**config.mk**
```make
export PLATFORM = ihp-sg13g2
export DESIGN_NAME = udp2rgb
export DESIGN_NICKNAME = d
export VERILOG_FILES = /design/src/rtl/udp2rgb_pkg.sv /design/src/rtl/udp2rgb_pix_pos.sv /design/src/rtl/udp2rgb.sv
export SDC_FILE = /design/constraint.sdc
export NUM_CORES = 1
export LEC_CHECK = 0
export BUFFER_PORTS_ARGS = -buffer_cell sg13g2_buf_2
export CAP_MARGIN = 20
export CORE_ASPECT_RATIO = 1.2
export CORE_UTILIZATION = 57
export DETAILED_ROUTE_END_ITERATION = 8
export GPL_TIMING_DRIVEN = 0
export HOLD_SLACK_MARGIN = 0.12
export PLACE_DENSITY = 0.87
export SLEW_MARGIN = 25
export SYNTH_ARGS = -nofsm -noshare
export SYNTH_HDL_FRONTEND = slang
export SYNTH_SLANG_ARGS = --single-unit
```
**constraint.sdc**
```tcl
create_clock -name clk -period 1.94 [get_ports clk]
set_clock_uncertainty 0.05 [all_clocks]
set_input_delay 0 -clock clk [delete_from_list [all_inputs] [get_ports clk]]
set_output_delay 0 -clock clk [all_outputs]
set_load 0.1 [all_outputs]
```
**src/rtl/udp2rgb_pkg.sv**
```systemverilog
// Shared definitions for the UDP pixel receiver.
//   state_t         receiver FSM states
//   HDR_*           word index of each header field within a packet
//   COORD_*, LEN_*  bit positions of the coordinate word and length field
//   MARKER_DEFAULT  low byte carried by every well-formed pixel word
package udp2rgb_pkg;

   typedef enum logic [2:0] {
      S_IDLE,
      S_ACK,
      S_HEADER,
      S_COORD,
      S_DATA,
      S_DRAIN
   } state_t;

   localparam int HDR_SRC_IP = 0;
   localparam int HDR_DST_IP = 1;
   localparam int HDR_PORTS  = 2;
   localparam int HDR_LEN    = 3;

   localparam int COORD_X_LSB = 0;
   localparam int COORD_Y_LSB = 16;
   localparam int COORD_W     = 12;

   localparam int LEN_LSB = 0;
   localparam int LEN_W   = 16;
   localparam int MIN_LEN = 8;

   localparam logic [7:0] MARKER_DEFAULT = 8'hfe;

endpackage

```
**src/rtl/udp2rgb_pix_pos.sv**
```systemverilog
// pix_pos_gen: x/y position generator for the pixel stream.
//   clk, rst          clock, synchronous active-high reset
//   load              take coord_x/coord_y as the new position
//   advance           step x by STEP, wrapping to the next row at H_ACTIVE
//   pos_x, pos_y      current position (before this cycle's advance)
//   frame_new         loading coord_y would start a new frame (first load
//                     since reset, or y went backwards)
module pix_pos_gen #(
   parameter int STEP     = 8,
   parameter int H_ACTIVE = 1920
) (
   input  logic        clk,
   input  logic        rst,
   input  logic        load,
   input  logic [11:0] coord_x,
   input  logic [11:0] coord_y,
   input  logic        advance,
   output logic [11:0] pos_x,
   output logic [11:0] pos_y,
   output logic        frame_new
);

   localparam logic [12:0] STEP_W   = 13'(STEP);
   localparam logic [12:0] H_LIMIT  = 13'(H_ACTIVE);

   logic [11:0] x_q, x_d;
   logic [11:0] y_q, y_d;
   logic [11:0] prev_y_q, prev_y_d;
   logic        first_q, first_d;
   logic [12:0] x_next;

   always_comb begin
      // one extra bit: a loaded x near 4095 must not wrap below H_ACTIVE
      x_next   = {1'b0, x_q} + STEP_W;
      x_d      = x_q;
      y_d      = y_q;
      prev_y_d = prev_y_q;
      first_d  = first_q;
      if (load) begin
         x_d      = coord_x;
         y_d      = coord_y;
         prev_y_d = coord_y;
         first_d  = 1'b0;
      end else if (advance) begin
         if (x_next >= H_LIMIT) begin
            x_d = '0;
            y_d = y_q + STEP_W[11:0];
         end else begin
            x_d = x_next[11:0];
         end
      end
   end

   always_ff @(posedge clk) begin
      if (rst) begin
         x_q      <= '0;
         y_q      <= '0;
         prev_y_q <= '0;
         first_q  <= 1'b1;
      end else begin
         x_q      <= x_d;
         y_q      <= y_d;
         prev_y_q <= prev_y_d;
         first_q  <= first_d;
      end
   end

   assign pos_x     = x_q;
   assign pos_y     = y_q;
   assign frame_new = first_q || (coord_y < prev_y_q);

endmodule

```
**src/rtl/udp2rgb.sv**
```systemverilog
// udp2rgb: receives UDP payload words carrying subsampled pixels, checks the
// header and emits positioned pixel writes for a frame-buffer writer.
//   clk, rst                    clock, synchronous active-high reset
//   r_req, r_ack                packet pending / one-cycle acceptance
//   r_enable, r_data            received word stream
//   px_valid, px_x, px_y, px_rgb  registered pixel write
//   frame_start                 with the first pixel of a new frame
//   pkt_cnt                     good packets (wraps)
//   err_cnt                     dropped/truncated packets and bad markers
//                               (saturates)
//
// state    | meaning
// S_IDLE   | waiting for r_req; stray words ignored
// S_ACK    | r_ack high for one cycle
// S_HEADER | consuming IP/port/length words
// S_COORD  | next word is the start coordinate
// S_DATA   | one pixel per word until words_left hits 0
// S_DRAIN  | discarding the rest of a rejected or over-long packet
module udp2rgb
   import udp2rgb_pkg::*;
#(
   parameter logic [15:0] DST_PORT = 16'h4000,
   parameter int          STEP     = 8,
   parameter int          H_ACTIVE = 1920,
   parameter logic [7:0]  MARKER   = MARKER_DEFAULT
) (
   input  logic        clk,
   input  logic        rst,
   input  logic        r_req,
   input  logic        r_enable,
   output logic        r_ack,
   input  logic [31:0] r_data,
   output logic        px_valid,
   output logic [11:0] px_x,
   output logic [11:0] px_y,
   output logic [23:0] px_rgb,
   output logic        frame_start,
   output logic [15:0] pkt_cnt,
   output logic [15:0] err_cnt
);

   state_t      state_q, state_d;
   logic [1:0]  hdr_idx_q, hdr_idx_d;
   logic        bad_q, bad_d;
   logic [13:0] words_left_q, words_left_d;
   logic        arm_q, arm_d;
   logic        px_valid_q, px_valid_d;
   logic [11:0] px_x_q, px_x_d;
   logic [11:0] px_y_q, px_y_d;
   logic [23:0] px_rgb_q, px_rgb_d;
   logic        frame_start_q, frame_start_d;
   logic [15:0] pkt_cnt_q, pkt_cnt_d;
   logic [15:0] err_cnt_q, err_cnt_d;

   logic        err_inc, pkt_inc;
   logic        pos_load, pos_adv;
   logic [11:0] pos_x, pos_y;
   logic        frame_new;
   logic [15:0] len_field;
   logic        len_bad;

   assign len_field = r_data[LEN_LSB +: LEN_W];
   assign len_bad   = (len_field < 16'(MIN_LEN)) || (len_field[1:0] != 2'b00);

   pix_pos_gen #(
      .STEP     (STEP),
      .H_ACTIVE (H_ACTIVE)
   ) u_pos (
      .clk       (clk),
      .rst       (rst),
      .load      (pos_load),
      .coord_x   (r_data[COORD_X_LSB +: COORD_W]),
      .coord_y   (r_data[COORD_Y_LSB +: COORD_W]),
      .advance   (pos_adv),
      .pos_x     (pos_x),
      .pos_y     (pos_y),
      .frame_new (frame_new)
   );

   always_comb begin
      state_d       = state_q;
      hdr_idx_d     = hdr_idx_q;
      bad_d         = bad_q;
      words_left_d  = words_left_q;
      arm_d         = arm_q;
      px_valid_d    = 1'b0;
      px_x_d        = px_x_q;
      px_y_d        = px_y_q;
      px_rgb_d      = px_rgb_q;
      frame_start_d = 1'b0;
      err_inc       = 1'b0;
      pkt_inc       = 1'b0;
      pos_load      = 1'b0;
      pos_adv       = 1'b0;

      case (state_q)
         S_IDLE: begin
            if (r_req) state_d = S_ACK;
         end
         S_ACK: begin
            state_d   = S_HEADER;
            hdr_idx_d = '0;
            bad_d     = 1'b0;
         end
         S_HEADER: begin
            if (r_enable) begin
               hdr_idx_d = hdr_idx_q + 2'd1;
               if (hdr_idx_q == 2'(HDR_PORTS) && r_data[15:0] != DST_PORT)
                  bad_d = 1'b1;
               if (hdr_idx_q == 2'(HDR_LEN)) begin
                  words_left_d = len_field[15:2];
                  if (bad_q || len_bad) begin
                     err_inc = 1'b1;
                     state_d = S_DRAIN;
                  end else begin
                     state_d = S_COORD;
                  end
               end
            end else if (hdr_idx_q != 2'd0) begin
               err_inc = 1'b1;
               state_d = S_IDLE;
            end
         end
         S_COORD: begin
            if (r_enable) begin
               pos_load     = 1'b1;
               words_left_d = words_left_q - 14'd1;
               if (frame_new) arm_d = 1'b1;
               state_d = S_DATA;
            end else begin
               err_inc = 1'b1;
               state_d = S_IDLE;
            end
         end
         S_DATA: begin
            if (r_enable) begin
               pos_adv = 1'b1;
               if (r_data[7:0] == MARKER) begin
                  px_valid_d    = 1'b1;
                  px_x_d        = pos_x;
                  px_y_d        = pos_y;
                  px_rgb_d      = r_data[31:8];
                  frame_start_d = arm_q;
                  arm_d         = 1'b0;
               end else begin
                  err_inc = 1'b1;
               end
               words_left_d = words_left_q - 14'd1;
               // S_DRAIN leaves on the first idle cycle, so a packet that ends
               // exactly on its length passes through it for one cycle
               if (words_left_q == 14'd1) begin
                  pkt_inc = 1'b1;
                  state_d = S_DRAIN;
               end
            end else begin
               err_inc = 1'b1;
               state_d = S_IDLE;
            end
         end
         S_DRAIN: begin
            if (!r_enable) state_d = S_IDLE;
         end
         default: state_d = S_IDLE;
      endcase

      pkt_cnt_d = pkt_cnt_q + {15'd0, pkt_inc};
      err_cnt_d = (err_inc && err_cnt_q != 16'hffff) ? err_cnt_q + 16'd1 : err_cnt_q;
   end

   always_ff @(posedge clk) begin
      if (rst) begin
         state_q       <= S_IDLE;
         hdr_idx_q     <= '0;
         bad_q         <= 1'b0;
         words_left_q  <= '0;
         arm_q         <= 1'b0;
         px_valid_q    <= 1'b0;
         px_x_q        <= '0;
         px_y_q        <= '0;
         px_rgb_q      <= '0;
         frame_start_q <= 1'b0;
         pkt_cnt_q     <= '0;
         err_cnt_q     <= '0;
      end else begin
         state_q       <= state_d;
         hdr_idx_q     <= hdr_idx_d;
         bad_q         <= bad_d;
         words_left_q  <= words_left_d;
         arm_q         <= arm_d;
         px_valid_q    <= px_valid_d;
         px_x_q        <= px_x_d;
         px_y_q        <= px_y_d;
         px_rgb_q      <= px_rgb_d;
         frame_start_q <= frame_start_d;
         pkt_cnt_q     <= pkt_cnt_d;
         err_cnt_q     <= err_cnt_d;
      end
   end

   assign r_ack       = (state_q == S_ACK);
   assign px_valid    = px_valid_q;
   assign px_x        = px_x_q;
   assign px_y        = px_y_q;
   assign px_rgb      = px_rgb_q;
   assign frame_start = frame_start_q;
   assign pkt_cnt     = pkt_cnt_q;
   assign err_cnt     = err_cnt_q;

endmodule
```
**ihp-sg13g2_excerpts/config.mk**
```make
# Excerpt of ihp-sg13g2/config.mk
# The design's config.mk overrides what is set with ?=.
export DONT_USE_CELLS += \
sg13g2_lgcp_1 \
sg13g2_sighold \
sg13g2_slgcp_1 \
sg13g2_dfrbp_2
export IO_PLACER_V ?= Metal2
export IO_PLACER_H ?= Metal3
export MIN_ROUTING_LAYER    ?= Metal2
export MAX_ROUTING_LAYER    ?= Metal5
```
**ihp-sg13g2_excerpts/tech.lef**
```lef
# Excerpt of ihp-sg13g2/lef/sg13g2_tech.lef
LAYER Metal2
  TYPE ROUTING ;
  DIRECTION VERTICAL ;
  PITCH 0.48 ;
  WIDTH 0.20 ;
END Metal2
LAYER Metal3
  TYPE ROUTING ;
  DIRECTION HORIZONTAL ;
  PITCH 0.42 ;
  WIDTH 0.20 ;
END Metal3
LAYER Metal4
  TYPE ROUTING ;
  DIRECTION VERTICAL ;
  PITCH 0.48 ;
  WIDTH 0.20 ;
END Metal4
LAYER Metal5
  TYPE ROUTING ;
  DIRECTION HORIZONTAL ;
  PITCH 0.42 ;
  WIDTH 0.20 ;
END Metal5
# Excerpt of ihp-sg13g2/lef/sg13g2_stdcell.lef
SITE CoreSite
  CLASS CORE ;
  SIZE 0.48 BY 3.78 ;
END CoreSite
```
**ihp-sg13g2_excerpts/setRC.tcl**
```tcl
# Excerpt of ihp-sg13g2/setRC.tcl
# kohm/um and pF/um, for estimates until the routed wires are extracted.
set_layer_rc -layer Metal2 -resistance 2.53519E-03 -capacitance 1.69121E-04
set_layer_rc -layer Metal3 -resistance 1.54329E-03 -capacitance 1.82832E-04
set_layer_rc -layer Metal4 -resistance 6.31424E-04 -capacitance 1.66454E-04
set_layer_rc -layer Metal5 -resistance 6.84051E-04 -capacitance 8.57431E-05
set_wire_rc -signal -resistance 2.07259E-03 -capacitance 1.73072E-04
set_wire_rc -clock -resistance 2.48603E-03 -capacitance 1.44812E-04
```
**ihp-sg13g2_excerpts/cells.lib**
```liberty
/* Parts of the Liberty data used for synthesis and timing (excerpt, values as in the source). It
   holds, for a selection of cell families, the type with the most total area after synthesis of the
   first run. It also covers part of the worst setup path after synthesis of the first run. Some of
   that path's arcs have their delay table, with only the index points near the path's slews and
   loads. Where several tables fit an arc's edges, the slowest sets its delay; tables that set no
   delay on this path are left out. The other tables are samples, cut to their first index points.
   Everything else is left out. */
/* ihp-sg13g2/lib/sg13g2_stdcell_typ_1p20V_25C.lib */
library (sg13g2_stdcell_typ_1p20V_25C) {
  delay_model : table_lookup;
  capacitive_load_unit (1,pf);
  leakage_power_unit : "1pW";
  time_unit : "1ns";
  voltage_unit : "1V";
  nom_temperature : 25;
  nom_voltage : 1.2;
  operating_conditions (sg13g2_stdcell_typ_1p20V_25C) {
    process : 1;
    temperature : 25;
    voltage : 1.2;
  }
  lu_table_template (TIMING_DELAY_7x7ds1) {
    variable_1 : input_net_transition;
    variable_2 : total_output_net_capacitance;
  }
  power_lut_template (passive_POWER_7x1ds1) {
    variable_1 : input_transition_time;
  }
  cell (sg13g2_a21oi_1) {
    area : 9.072;
    cell_leakage_power : 114.477;
    pin (Y) {
      direction : "output";
      function : "!((A1*A2)+B1)";
      timing () {
        related_pin : "B1";
        timing_sense : negative_unate;
        timing_type : combinational;
        when : "(A1 * !A2)";
        cell_fall (TIMING_DELAY_7x7ds1) {
          index_1 ("0.6408, 1.263, 2.5074");
          index_2 ("0.001, 0.0234");
          values ( \
            "0.0902977, 0.282609", \
            "0.11463, 0.387467", \
            "0.142128, 0.521548" \
          );
        }
      }
    }
    pin (A1) {
      direction : "input";
      capacitance : 0.00301392;
    }
    pin (A2) {
      direction : "input";
      capacitance : 0.00304949;
    }
    pin (B1) {
      direction : "input";
      capacitance : 0.00287829;
    }
  }
  cell (sg13g2_buf_4) {
    area : 14.5152;
    pin (X) {
      direction : "output";
      function : "A";
      timing () {
        related_pin : "A";
        timing_sense : positive_unate;
        timing_type : combinational;
        cell_rise (TIMING_DELAY_7x7ds1) {
          index_1 ("0.0186, 0.0966, 0.174");
          index_2 ("0.001, 0.0936");
          values ( \
            "0.0708627, 0.146472", \
            "0.112562, 0.189354", \
            "0.142069, 0.221334" \
          );
        }
      }
    }
    pin (A) {
      direction : "input";
      capacitance : 0.00370215;
    }
  }
  cell (sg13g2_dfrbpq_1) {
    area : 48.9888;
    cell_leakage_power : 510.516;
    pin (Q) {
      direction : "output";
      function : "IQ";
      timing () {
        related_pin : "CLK";
        timing_sense : non_unate;
        timing_type : rising_edge;
        cell_rise (TIMING_DELAY_7x7ds1) {
          index_1 ("0.0186, 0.0966, 0.174");
          index_2 ("0.001, 0.0234");
          values ( \
            "0.156312, 0.221556", \
            "0.193883, 0.259702", \
            "0.219552, 0.28525" \
          );
        }
      }
    }
    pin (CLK) {
      direction : "input";
      capacitance : 0.00276968;
      internal_power () {
        rise_power (passive_POWER_7x1ds1) {
          index_1 ("0.0186, 0.0966, 0.174");
          values ( \
            "0.0110468, 0.0106605, 0.0106869" \
          );
        }
      }
    }
    pin (D) {
      direction : "input";
      capacitance : 0.00141962;
    }
    pin (RESET_B) {
      direction : "input";
      capacitance : 0.00508666;
    }
    ff (IQ,IQN) {
      clear : "RESET_B'";
      clocked_on : "CLK";
      next_state : "D";
    }
  }
  cell (sg13g2_inv_1) {
    area : 5.4432;
    pin (Y) {
      direction : "output";
      function : "!(A)";
      timing () {
        related_pin : "A";
        timing_sense : negative_unate;
        timing_type : combinational;
        cell_fall (TIMING_DELAY_7x7ds1) {
          index_1 ("0.0186, 0.0966, 0.174");
          index_2 ("0.001, 0.0234");
          values ( \
            "0.0198838, 0.0721482", \
            "0.0396842, 0.11785", \
            "0.0504068, 0.151895" \
          );
        }
      }
    }
    pin (A) {
      direction : "input";
      capacitance : 0.00286745;
    }
  }
  cell (sg13g2_nand2_1) {
    area : 7.2576;
    cell_leakage_power : 81.2456;
    pin (Y) {
      direction : "output";
      function : "!(A*B)";
    }
    pin (A) {
      direction : "input";
      capacitance : 0.00288593;
    }
    pin (B) {
      direction : "input";
      capacitance : 0.00297812;
    }
  }
  cell (sg13g2_nor3_1) {
    area : 9.072;
    pin (Y) {
      direction : "output";
      function : "!(A+B+C)";
      timing () {
        related_pin : "B";
        timing_sense : negative_unate;
        timing_type : combinational;
        cell_rise (TIMING_DELAY_7x7ds1) {
          index_1 ("0.0186, 0.0966");
          index_2 ("0.108, 0.18");
          values ( \
            "1.00944, 1.63824", \
            "1.03993, 1.66866" \
          );
        }
      }
    }
    pin (A) {
      direction : "input";
      capacitance : 0.00301098;
    }
    pin (B) {
      direction : "input";
      capacitance : 0.00302226;
    }
    pin (C) {
      direction : "input";
      capacitance : 0.00289876;
    }
  }
}
```
Word level (Yosys, flattened, before mapping)
Index checks and enable logic that the tools add are counted.
{"block": "word_totals", "regBits": 140, "latchBits": 0, "mem_bits_rw": 0, "romBits": 0, "out_inout_bits": 83, "word_cells": 120, "n_memories": 0}
{"block": "classes", "n_addsub": 6, "n_mul": 0, "div_mod_pow": 0, "order_cmp": 3, "n_eq_ne": 24, "n_shift": 0, "muxes": 45, "n_bitwise": 3, "n_reduce_logical": 23}
{"op": "12-bit two-way mux", "count": 6}
{"op": "14-bit two-way mux", "count": 3}
{"op": "14-bit one-hot mux with 2 select lines", "count": 1}
{"op": "3-bit two-way mux", "count": 9}
{"op": "1-bit two-way mux", "count": 20}
{"op": "2-bit inequality test, second input constant", "count": 9}
{"op": "3-bit one-hot mux with 6 select lines", "count": 1}
{"op": "16-bit by 1-bit adder with 16-bit output", "count": 1}
{"op": "16-bit by 1-bit adder with 16-bit output, second input constant", "count": 1}
{"op": "16-bit by 4-bit less-than comparator with 1-bit output, second input constant", "count": 1}
{"op": "16-bit by 15-bit inequality test with 1-bit output, second input constant", "count": 1}
{"op": "16-bit inequality test, second input constant", "count": 1}
{"op": "14-bit by 1-bit == test with 1-bit output, second input constant", "count": 1}
{"op": "2-bit nonzero test", "count": 7}
{"op": "14-bit by 1-bit subtractor with 14-bit output, second input constant", "count": 1}
{"op": "12-bit by 4-bit adder with 13-bit output, second input constant", "count": 1}
{"op": "13-bit by 11-bit greater-or-equal comparator with 1-bit output, second input constant", "count": 1}
{"op": "12-bit by 4-bit adder with 12-bit output, second input constant", "count": 1}
{"op": "12-bit less-than comparator", "count": 1}
{"op": "5-bit AND reduction", "count": 2}
{"op": "3-bit inequality test, second input constant", "count": 3}
{"op": "8-bit == test, second input constant", "count": 1}
{"op": "3-bit by 2-bit == test with 1-bit output, second input constant", "count": 2}
{"op": "3-bit == test, second input constant", "count": 2}
{"op": "other kinds (18)", "count": 27}

Longest topological paths before layout
Gate-level depths: netlist of the first run.
{"block": "logic_depth", "depth_word": 8, "ltp_mapped": 11}

Cells and area by module
A second synthesis of the first run with hierarchy kept.
{"block": "unflattened", "hier_cells": 866, "area_unflattened_um2": 13470.9}
{"mod": "udp2rgb", "n_inst": 1, "cells_per_inst": 599, "area_each_um2": 9557.7}
{"mod": "pix_pos_gen", "n_inst": 1, "cells_per_inst": 267, "area_each_um2": 3913.2}

Least setup slack after synthesis of the first run
OpenSTA, ideal clock, no wires.
{"block": "synth_timing", "path_type": "flip-flop to flip-flop", "startpoint": "register state_q[0]", "endpoint": "register bad_q", "setup_ps": 141, "arrival_time_ps": 1864, "setup_slack_ps": -115, "stages_incl_launch_ff": 8, "path_buffers": 1, "path_cell_list": "dfrbpq_1 -> buf_4 -> inv_1 -> nor3_1 -> a21oi_1 -> nor3_1 -> nor2_1 -> nor3_1"}
{"block": "synth_between", "elab_chain_len": 3, "word_cells_on_any_way": 7, "cone_classes": "eq/ne (4); mux (1); reduce/logical (2)"}
{"item": "from (decl)", "line": "udp2rgb.sv:42", "rtl": "state_t state_q, state_d;"}
{"item": "from (signal assigned)", "line": "udp2rgb.sv:185", "rtl": "state_q <= state_d;"}
{"item": "3-bit by 1-bit == test with 1-bit output *"}
{"item": "named net r_ack", "line": "udp2rgb.sv:31", "rtl": "output logic r_ack,"}
{"item": "2-bit nonzero test (no source line)"}
{"item": "3-bit AND reduction (no source line)"}
{"item": "to (signal assigned)", "line": "udp2rgb.sv:174", "rtl": "bad_q <= 1'b0;"}
{"item": "to (signal assigned)", "line": "udp2rgb.sv:187", "rtl": "bad_q <= bad_d;"}
{"item": "to (decl)", "line": "udp2rgb.sv:44", "rtl": "logic bad_q, bad_d;"}
Mark *: on every way through the listed nets, which the timed path passes. The rest lies on a longest branch.
A chain may end at the register's enable or synchronous reset.

Worst setup path after layout of the first run
{"block": "layout_timing", "startpoint": "register state_q[2]", "endpoint": "register err_cnt_q[15] (netlist: err_cnt[15])"}
{"block": "layout_between", "elab_chain_len": 3, "word_cells_on_any_way": 5, "cone_classes": "eq/ne (3); mux (1); reduce/logical (1)"}
{"item": "3-bit == test or 3-bit by 2-bit == test with 1-bit output (tied branches)", "line": "udp2rgb.sv:96", "rtl": "case (state_q)"}
{"item": "1-bit one-hot mux with 3 select lines *", "line": "udp2rgb.sv:96"}
{"item": "1-bit logical AND *", "line": "udp2rgb.sv:167", "rtl": "err_cnt_d = (err_inc && err_cnt_q != 16'hffff) ? err_cnt_q + 16'd1 : err_cnt_q;"}
{"item": "to (signal assigned)", "line": "udp2rgb.sv:196", "rtl": "err_cnt_q <= err_cnt_d;"}
{"item": "to (decl)", "line": "udp2rgb.sv:53", "rtl": "logic [15:0] err_cnt_q, err_cnt_d;"}
Mark *: on every way between the ends. The rest lies on a longest branch, timed or not.

Cells and area after synthesis of the first run, for the excerpt's cell types
{"cell_type": "dfrbpq_1", "count": 140, "total_area_um2": 6858.4}
{"cell_type": "nand2_1", "count": 157, "total_area_um2": 1139.4}
{"cell_type": "a21oi_1", "count": 98, "total_area_um2": 889.1}
{"cell_type": "nor3_1", "count": 30, "total_area_um2": 272.2}
{"cell_type": "inv_1", "count": 26, "total_area_um2": 141.5}
{"cell_type": "buf_4", "count": 3, "total_area_um2": 43.5}
{"cell_type": "other types (27)", "count": 374, "total_area_um2": 3664.0}
{"cell_type": "all cells", "count": 828, "total_area_um2": 13008.2}

Worst setup path after synthesis of the first run, arc by arc
OpenSTA, ideal clock, no wires.
{"block": "synth_launch", "path_type": "flip-flop to flip-flop", "launch_clk_at_ns": 0.0000}
{"cell_type": "dfrbpq_1", "pins": "CLK to Q", "edge_in_out": "rise to rise", "in_slew_ns": 0.0000, "load_cap_pF": 0.0039, "arc_delay_ns": 0.1557, "out_arrival_ns": 0.1557}
{"cell_type": "buf_4", "pins": "A to X", "edge_in_out": "rise to rise", "in_slew_ns": 0.0281, "load_cap_pF": 0.0315, "arc_delay_ns": 0.1009, "out_arrival_ns": 0.2566}
{"cell_type": "inv_1", "pins": "A to Y", "edge_in_out": "rise to fall", "in_slew_ns": 0.0484, "load_cap_pF": 0.0150, "arc_delay_ns": 0.0662, "out_arrival_ns": 0.3228}
{"cell_type": "nor3_1", "pins": "B to Y", "edge_in_out": "fall to rise", "in_slew_ns": 0.0561, "load_cap_pF": 0.1124, "arc_delay_ns": 1.0626, "out_arrival_ns": 1.3853}
{"cell_type": "a21oi_1", "pins": "B1 to Y", "edge_in_out": "rise to fall", "in_slew_ns": 1.3959, "load_cap_pF": 0.0091, "arc_delay_ns": 0.2203, "out_arrival_ns": 1.6057}
{"cell_type": "nor3_1", "pins": "A to Y", "edge_in_out": "fall to rise", "in_slew_ns": 0.2454, "load_cap_pF": 0.0030, "arc_delay_ns": 0.1466, "out_arrival_ns": 1.7522}
{"cell_type": "nor2_1", "pins": "B to Y", "edge_in_out": "rise to fall", "in_slew_ns": 0.0945, "load_cap_pF": 0.0028, "arc_delay_ns": 0.0488, "out_arrival_ns": 1.8010}
{"cell_type": "nor3_1", "pins": "C to Y", "edge_in_out": "fall to rise", "in_slew_ns": 0.0313, "load_cap_pF": 0.0014, "arc_delay_ns": 0.0627, "out_arrival_ns": 1.8638}
{"block": "synth_path_end", "arrival_time_ns": 1.8638, "required_ns": 1.7486, "setup_slack_ns": -0.1151}

==> flow_metrics.tcl, run 1 <==
set metrics [dict create \
    min_path_cells 4 \
    violations "fanout limit" \
    path_max_fanout 8 \
    die_h_um 200 \
    path_cells "buf_8, buf_2, nand2b_2, nor2_1, buf_2, buf_4, and3_1, a221oi_1, buf_2, buf_1, nor3_2, nand3_1, a21oi_1" \
    hold_start "r_data[30]" \
    syn_area_sq_um 13000 \
    fin_crit_sh_pct 96.7 \
    worst-r2r-cell-count 13 \
    grt.total_usage_pct 11.9 \
    p_leak_nw 419 \
    port_buffers 116 \
    fin_util_pct 79.5 \
    syn_to_final_growth_pct 36.4 \
    rows 43 \
    end_kind "flop" \
    drv_cap 0 \
    critPathSlowestCell "dfrbpq_1" \
    fillers 854 \
    clockBufferDepth 3 \
    fin_crit_ps 1880 \
    nWellTaps 0 \
    grt_pass1_wl_mm 47.4 \
    vias_per_cell 5.89 \
    path_depth 13 \
    ys_seq_area_share_pct 52.7 \
    tightest_slew_ps 285 \
    crit_path_frequent_cell "buf_2" \
    crit_start "state_q[2]$_SDFFE_PP0P_" \
    route.vias.total 7251 \
    drive_gt1_share_pct 17.0 \
    slowest_delay_ps 180 \
    overflow 0 \
    place.gp.congestion 0.525 \
    postSynthCellCount 828 \
    hold_path.class "in -> reg" \
    io_pins 119 \
    hpwl_mm 21.8 \
    path_class "reg -> reg" \
    critPathTopFamily "simple AND/OR/NAND/NOR gates" \
    slew_viol_final 0 \
    synth_cell_types 33 \
    antenna_cells 0 \
    relSlewSlack_pct 88.6 \
    path_clk_slew_ps 30 \
    drt-initial-drc-count 569 \
    synth_warnings 1 \
    ir_drop_uv 5940 \
    synth-seq-cells 140 \
    core_sq_um 22300 \
    dieArea_sq_um 34700 \
    h-tree-depth 5 \
    clock.fmax_ghz 0.533 \
    cts_tree "built" \
    worstPathRequired_ps 2130 \
    hold_viol_final 0 \
    start_util_pct 58.3 \
    drv_fanout 1 \
    synth_area_per_cell_sq_um 15.7 \
    path_buf_inv 6 \
    wl_mm 30.8 \
    insertion_delay_ps 380 \
    cellPowerDensity_nw_per_um2 512 \
    dp.cells 1127 \
    final_nets 1258 \
    status "complete, but fails checks" \
    fin_cells 1232 \
    r2r_start "state_q[2]$_SDFFE_PP0P_" \
    numClockSinks 140 \
    grt_pass1_vias 7025 \
    final_common_cell "nand2_1" \
    critPathArrivalTime_ps 2070 \
    drcViolationCount 0 \
    start_kind "flop" \
    dr.pass1.iters 4 \
    die_width_um 173 \
    rsz0062_at_grt "yes" \
    numCtsBuffers 49 \
    routedWlPerCell_um 25.0 \
    ant_nets 0 \
    root_buffer "buf_8" \
    antenna_found_initial 0 \
    grt_max_degree 17 \
    setup_violations 0 \
    layout_common_cells "155 x nand2_1, 140 x dfrbpq_1, 140 x tiehi" \
]
[power breakdown]
group          switching, mW  internal, mW
clock                   1.07          2.46
combinational          0.839         0.544
sequential            0.0722          4.10
[flip-flops by register name (all words and copies together) (netlist names), 3 cells and up]
signal and count:
u_pos.pos_y 12, state_q 3, px_rgb 24, px_x 12, u_pos.pos_x 12, err_cnt 16, words_left_q 14, px_y 12
u_pos.prev_y_q 12, pkt_cnt 16
[metrics by stage]
stage / setup slack [ps] / total power, mW / setup TNS [ps] / hold slack (ps) / instance area (sq um)
after global routing: -56.8 / 9.38 / -92.0 / 121 / 17700
after detailed placement: -324 / 5.40 / -3380 / 127 / 15400
final: 64.5 / 9.09 / 0 / 152 / 17700
after floorplan: 185 / 5.12 / 0 / 55.8 / 14000
after CTS: 1.13 / 9.00 / 0 / 122 / 17700
after global placement: 141 / 5.33 / 0 / 123 / 15100
[logic make-up (layout without fill, tap and decap cells)]
family	after synthesis	in the layout	synth area share [%]
AOI/OAI and AO/OA	191	191	14.2
xor gates and xnor gates	27	27	3.01
buffers and inverters	84	349	4.76
DFF	140	140	52.7
muxes	6	6	0.837
other	1	140	0.0558
and+or+nand+nor	379	379	24.4
[cell type report]
type                    count  area, sq um  share of cell area (%)
plain buffers              56          464                    2.62
clock buffers              49         1500                    8.48
clock inverters            12         65.3                   0.368
inverters                  27          151                   0.849
multi-input cells         603         5590                    31.5
flip-flops and latches    140         6860                    38.7
tie cells                 140         1020                    5.73
repair buffers            205         2090                    11.8
[path summary, 6_finish.rpt]
| kind | endpoint | slack, ps |
|---|---|---|
| min | px_rgb[22]$_SDFFE_PP0P_ | 150 |
| max | err_cnt[15]$_SDFFE_PP0P_ | 60 |
| max reg2reg | err_cnt[15]$_SDFFE_PP0P_ | 60 |
| min reg2reg | px_x[9]$_SDFFE_PP0P_ | 240 |
[Yosys cell counts]
library cell,number,area [sq um]
nand2_1,157,1140
dfrbpq_1,140,6860
a21oi_1,98,889
nor2_1,79,573
o21ai_1,49,445
buf_1,43,312
nor3_1,30,272
a22oi_1,29,315
nand2b_1,28,254
inv_1,26,142
xnor2_1,19,276
nor2b_1,17,154
nand3_1,16,145
buf_2,10,90.7
nand4_1,9,98.0
nor4_1,9,98.0
a221oi_1,8,116
xor2_1,8,116
a21o_1,7,88.9
and3_1,7,88.9
and2_1,6,54.4
and4_1,6,87.1
mux2_1,6,109
or2_1,5,45.4
buf_4,3,43.5
nor4_2,3,65.3
or3_1,3,38.1
nor3_2,2,32.7
buf_8,1,23.6
inv_2,1,7.26
nand3b_1,1,12.7
nor2_2,1,10.9
tiehi,1,7.26
[repair_timing]
action / CTS / global route
setup buffers: 1 / 4
pin swaps: 3 / 6
hold buffers: 40 / 0
endpoints found under the setup margin: 28 / 35
hold endpoints to repair: 87 / 0
gates resized for setup: 10 / 12
[per-layer routing]
metal	up-vias	wire length, um	GRT usage, %	part of all wire, %
Metal3	366	11800	15.5	38
Metal4	2	2480	0.989	8.1
Metal1	3585	-	-	-
Metal2	3298	16500	33.6	54
Metal5	-	8	0	0.026
[worst min-delay path, stage by stage]
cell           delay (ps)
dlygate4sd3_1         360
buf_2                  80
nand2_1                30
a21oi_1                60
Note: power is estimated with default switching activity, not from simulation.
==> run 2: changes to the inputs <==
- BUFFER_PORTS_ARGS: -buffer_cell sg13g2_buf_2 -> -buffer_cell sg13g2_buf_4
==> flow_metrics.tcl, run 2 (synthesized netlist as in run 1, its figures left out) <==
set metrics [dict create \
    status "complete, but fails checks" \
    violations "fanout limit" \
    worstPathRequired_ps 2140 \
    numClockSinks 140 \
    routedWlPerCell_um 25.0 \
    p_leak_nw 393 \
    drv_fanout 1 \
    h-tree-depth 5 \
    p_switching_mw 1.98 \
    swShare_pct 21.8 \
    ant_nets 0 \
    hold_viol_final 0 \
    cts_tree "built" \
    drv_cap 0 \
    path_class "reg -> reg" \
    start_kind "flop" \
    clock.fmax_ghz 0.532 \
    final_nets 1265 \
    ir_drop_uv 10700 \
    insertion_delay_ps 370 \
    syn_to_final_growth_pct 41.6 \
    drive_gt1_share_pct 16.7 \
    grt.total_usage_pct 12.0 \
    setup_violations 0 \
    routed-wl-metal4_mm 2.21 \
    tightest_slew_ps 304 \
    p_int_mw 7.13 \
    final_common_cell "nand2_1" \
    end_kind "flop" \
    io_pins 119 \
    root_buffer "buf_8" \
    largest_reg_flops 24 \
    grt_pass1_vias 7103 \
    fin_crit_ps 1880 \
    dr.pass1.iters 5 \
    clockBufferDepth 3 \
    relSlewSlack_pct 87.9 \
    fin_crit_sh_pct 96.8 \
    whs_ps 150 \
    vias_per_cell 5.83 \
    route.vias.total 7225 \
    antenna_found_initial 0 \
    power_frac_comb_pct 15.3 \
    hpwl_mm 21.9 \
    critPathArrivalTime_ps 2080 \
    start_util_pct 58.3 \
    die_h_um 200 \
    grt_max_degree 17 \
    core_sq_um 22300 \
    path_max_fanout 8 \
    layout_common_cells "155 x nand2_1, 140 x dfrbpq_1, 140 x tiehi" \
    cellPowerDensity_nw_per_um2 495 \
    rows 43 \
    drcViolationCount 0 \
    fillers 835 \
    drt-initial-drc-count 567 \
    grt_pass1_wl_mm 48.2 \
    place.gp.congestion 0.528 \
    dieArea_sq_um 34700 \
    dr_wl_metal3_mm 12.0 \
    hold_path.class "in -> reg" \
    path_clk_slew_ps 30 \
    slew_viol_final 0 \
    numCtsBuffers 49 \
    nWellTaps 0 \
    overflow 0 \
    p_clk_share_pct 38.9 \
    wl_metal2_mm 16.8 \
    finalSetupTns_ps 0 \
    port_buffers 116 \
    antenna_cells 0 \
    p_seq_share_pct 45.7 \
    die_width_um 173 \
    wl_mm 31.0 \
]
==> run 2: final cells by class <==
type	count	area [sq um]	area share [%]
Clock buffer	49	1500	8.17
Timing Repair Buffer	212	2780	15.1
Tie cell	140	1020	5.52
Multi-Input combinational cell	603	5580	30.3
Clock inverter	12	65.3	0.355
Inverter	27	152	0.828
Sequential cell	140	6860	37.2
Buffer	56	464	2.52
==> run 2: path summary, 6_finish.rpt <==
path                                                     start                              to  slack (ps)  cells past startpoint
worst min register to register  u_pos.prev_y_q[5]$_SDFFE_PP0P_  u_pos.prev_y_q[5]$_SDFFE_PP0P_         250                      2
worst max register to register         state_q[0]$_SDFFE_PP0P_         px_rgb[20]$_SDFFE_PP0P_          60                     10
worst min-delay path                                r_data[22]         px_rgb[14]$_SDFFE_PP0P_         150                      4
worst max-delay path                   state_q[0]$_SDFFE_PP0P_         px_rgb[20]$_SDFFE_PP0P_          60                     10
==> run 2: worst max-delay path, stage by stage, from the launching register on <==
cell	delay, ps
dfrbpq_1	170
buf_4	80
buf_2	120
nor2_1	120
nand3_1	190
or2_1	260
buf_1	130
buf_2	120
nand2_1	60
a21oi_1	70
dlygate4sd3_1	390
==> run 2: what timing repair did <==
item	in CTS	in global routing
setup buffers	2	9
pin swaps	4	5
hold endpoints to repair	86	1
resized for setup	10	12
cloned	0	0
hold buffers	40	1
endpoints found under the setup margin	34	29
==> run 2: power by group through the flow <==
stage | combinational, mW | sequential (mW) | clock (mW)
5_1_grt | 1.52 | 4.18 | 3.70
4_1_cts | 1.30 | 4.17 | 3.54
3_5_place_dp | 1.23 | 4.20 | 0
2_1_floorplan | 0.893 | 4.22 | 0
3_3_place_gp | 1.16 | 4.20 | 0
6_report | 1.40 | 4.17 | 3.55
==> run 2: metrics by stage <==
step,setup slack (ps),utilization [%],area [sq um],cells,power (mW)
after detailed placement,-379,71.8,16000,1127,5.43
after global routing,-19.1,82.5,18400,1239,9.40
final,61.3,82.5,18400,1239,9.11
after global placement,140,70.4,15700,1083,5.36
after floorplan,185,-,14000,967,5.12
after CTS,22.7,82.0,18300,1230,9.01
==> run 2: routing by layer <==
| layer | track usage [%] | share of wire, % | up-vias |
|---|---|---|---|
| Metal1 | - | - | 3602 |
| Metal2 | 33.6 | 54 | 3270 |
| Metal3 | 16.1 | 39 | 347 |
| Metal4 | 0.909 | 7.1 | 6 |
| Metal5 | 0 | 0.11 | - |
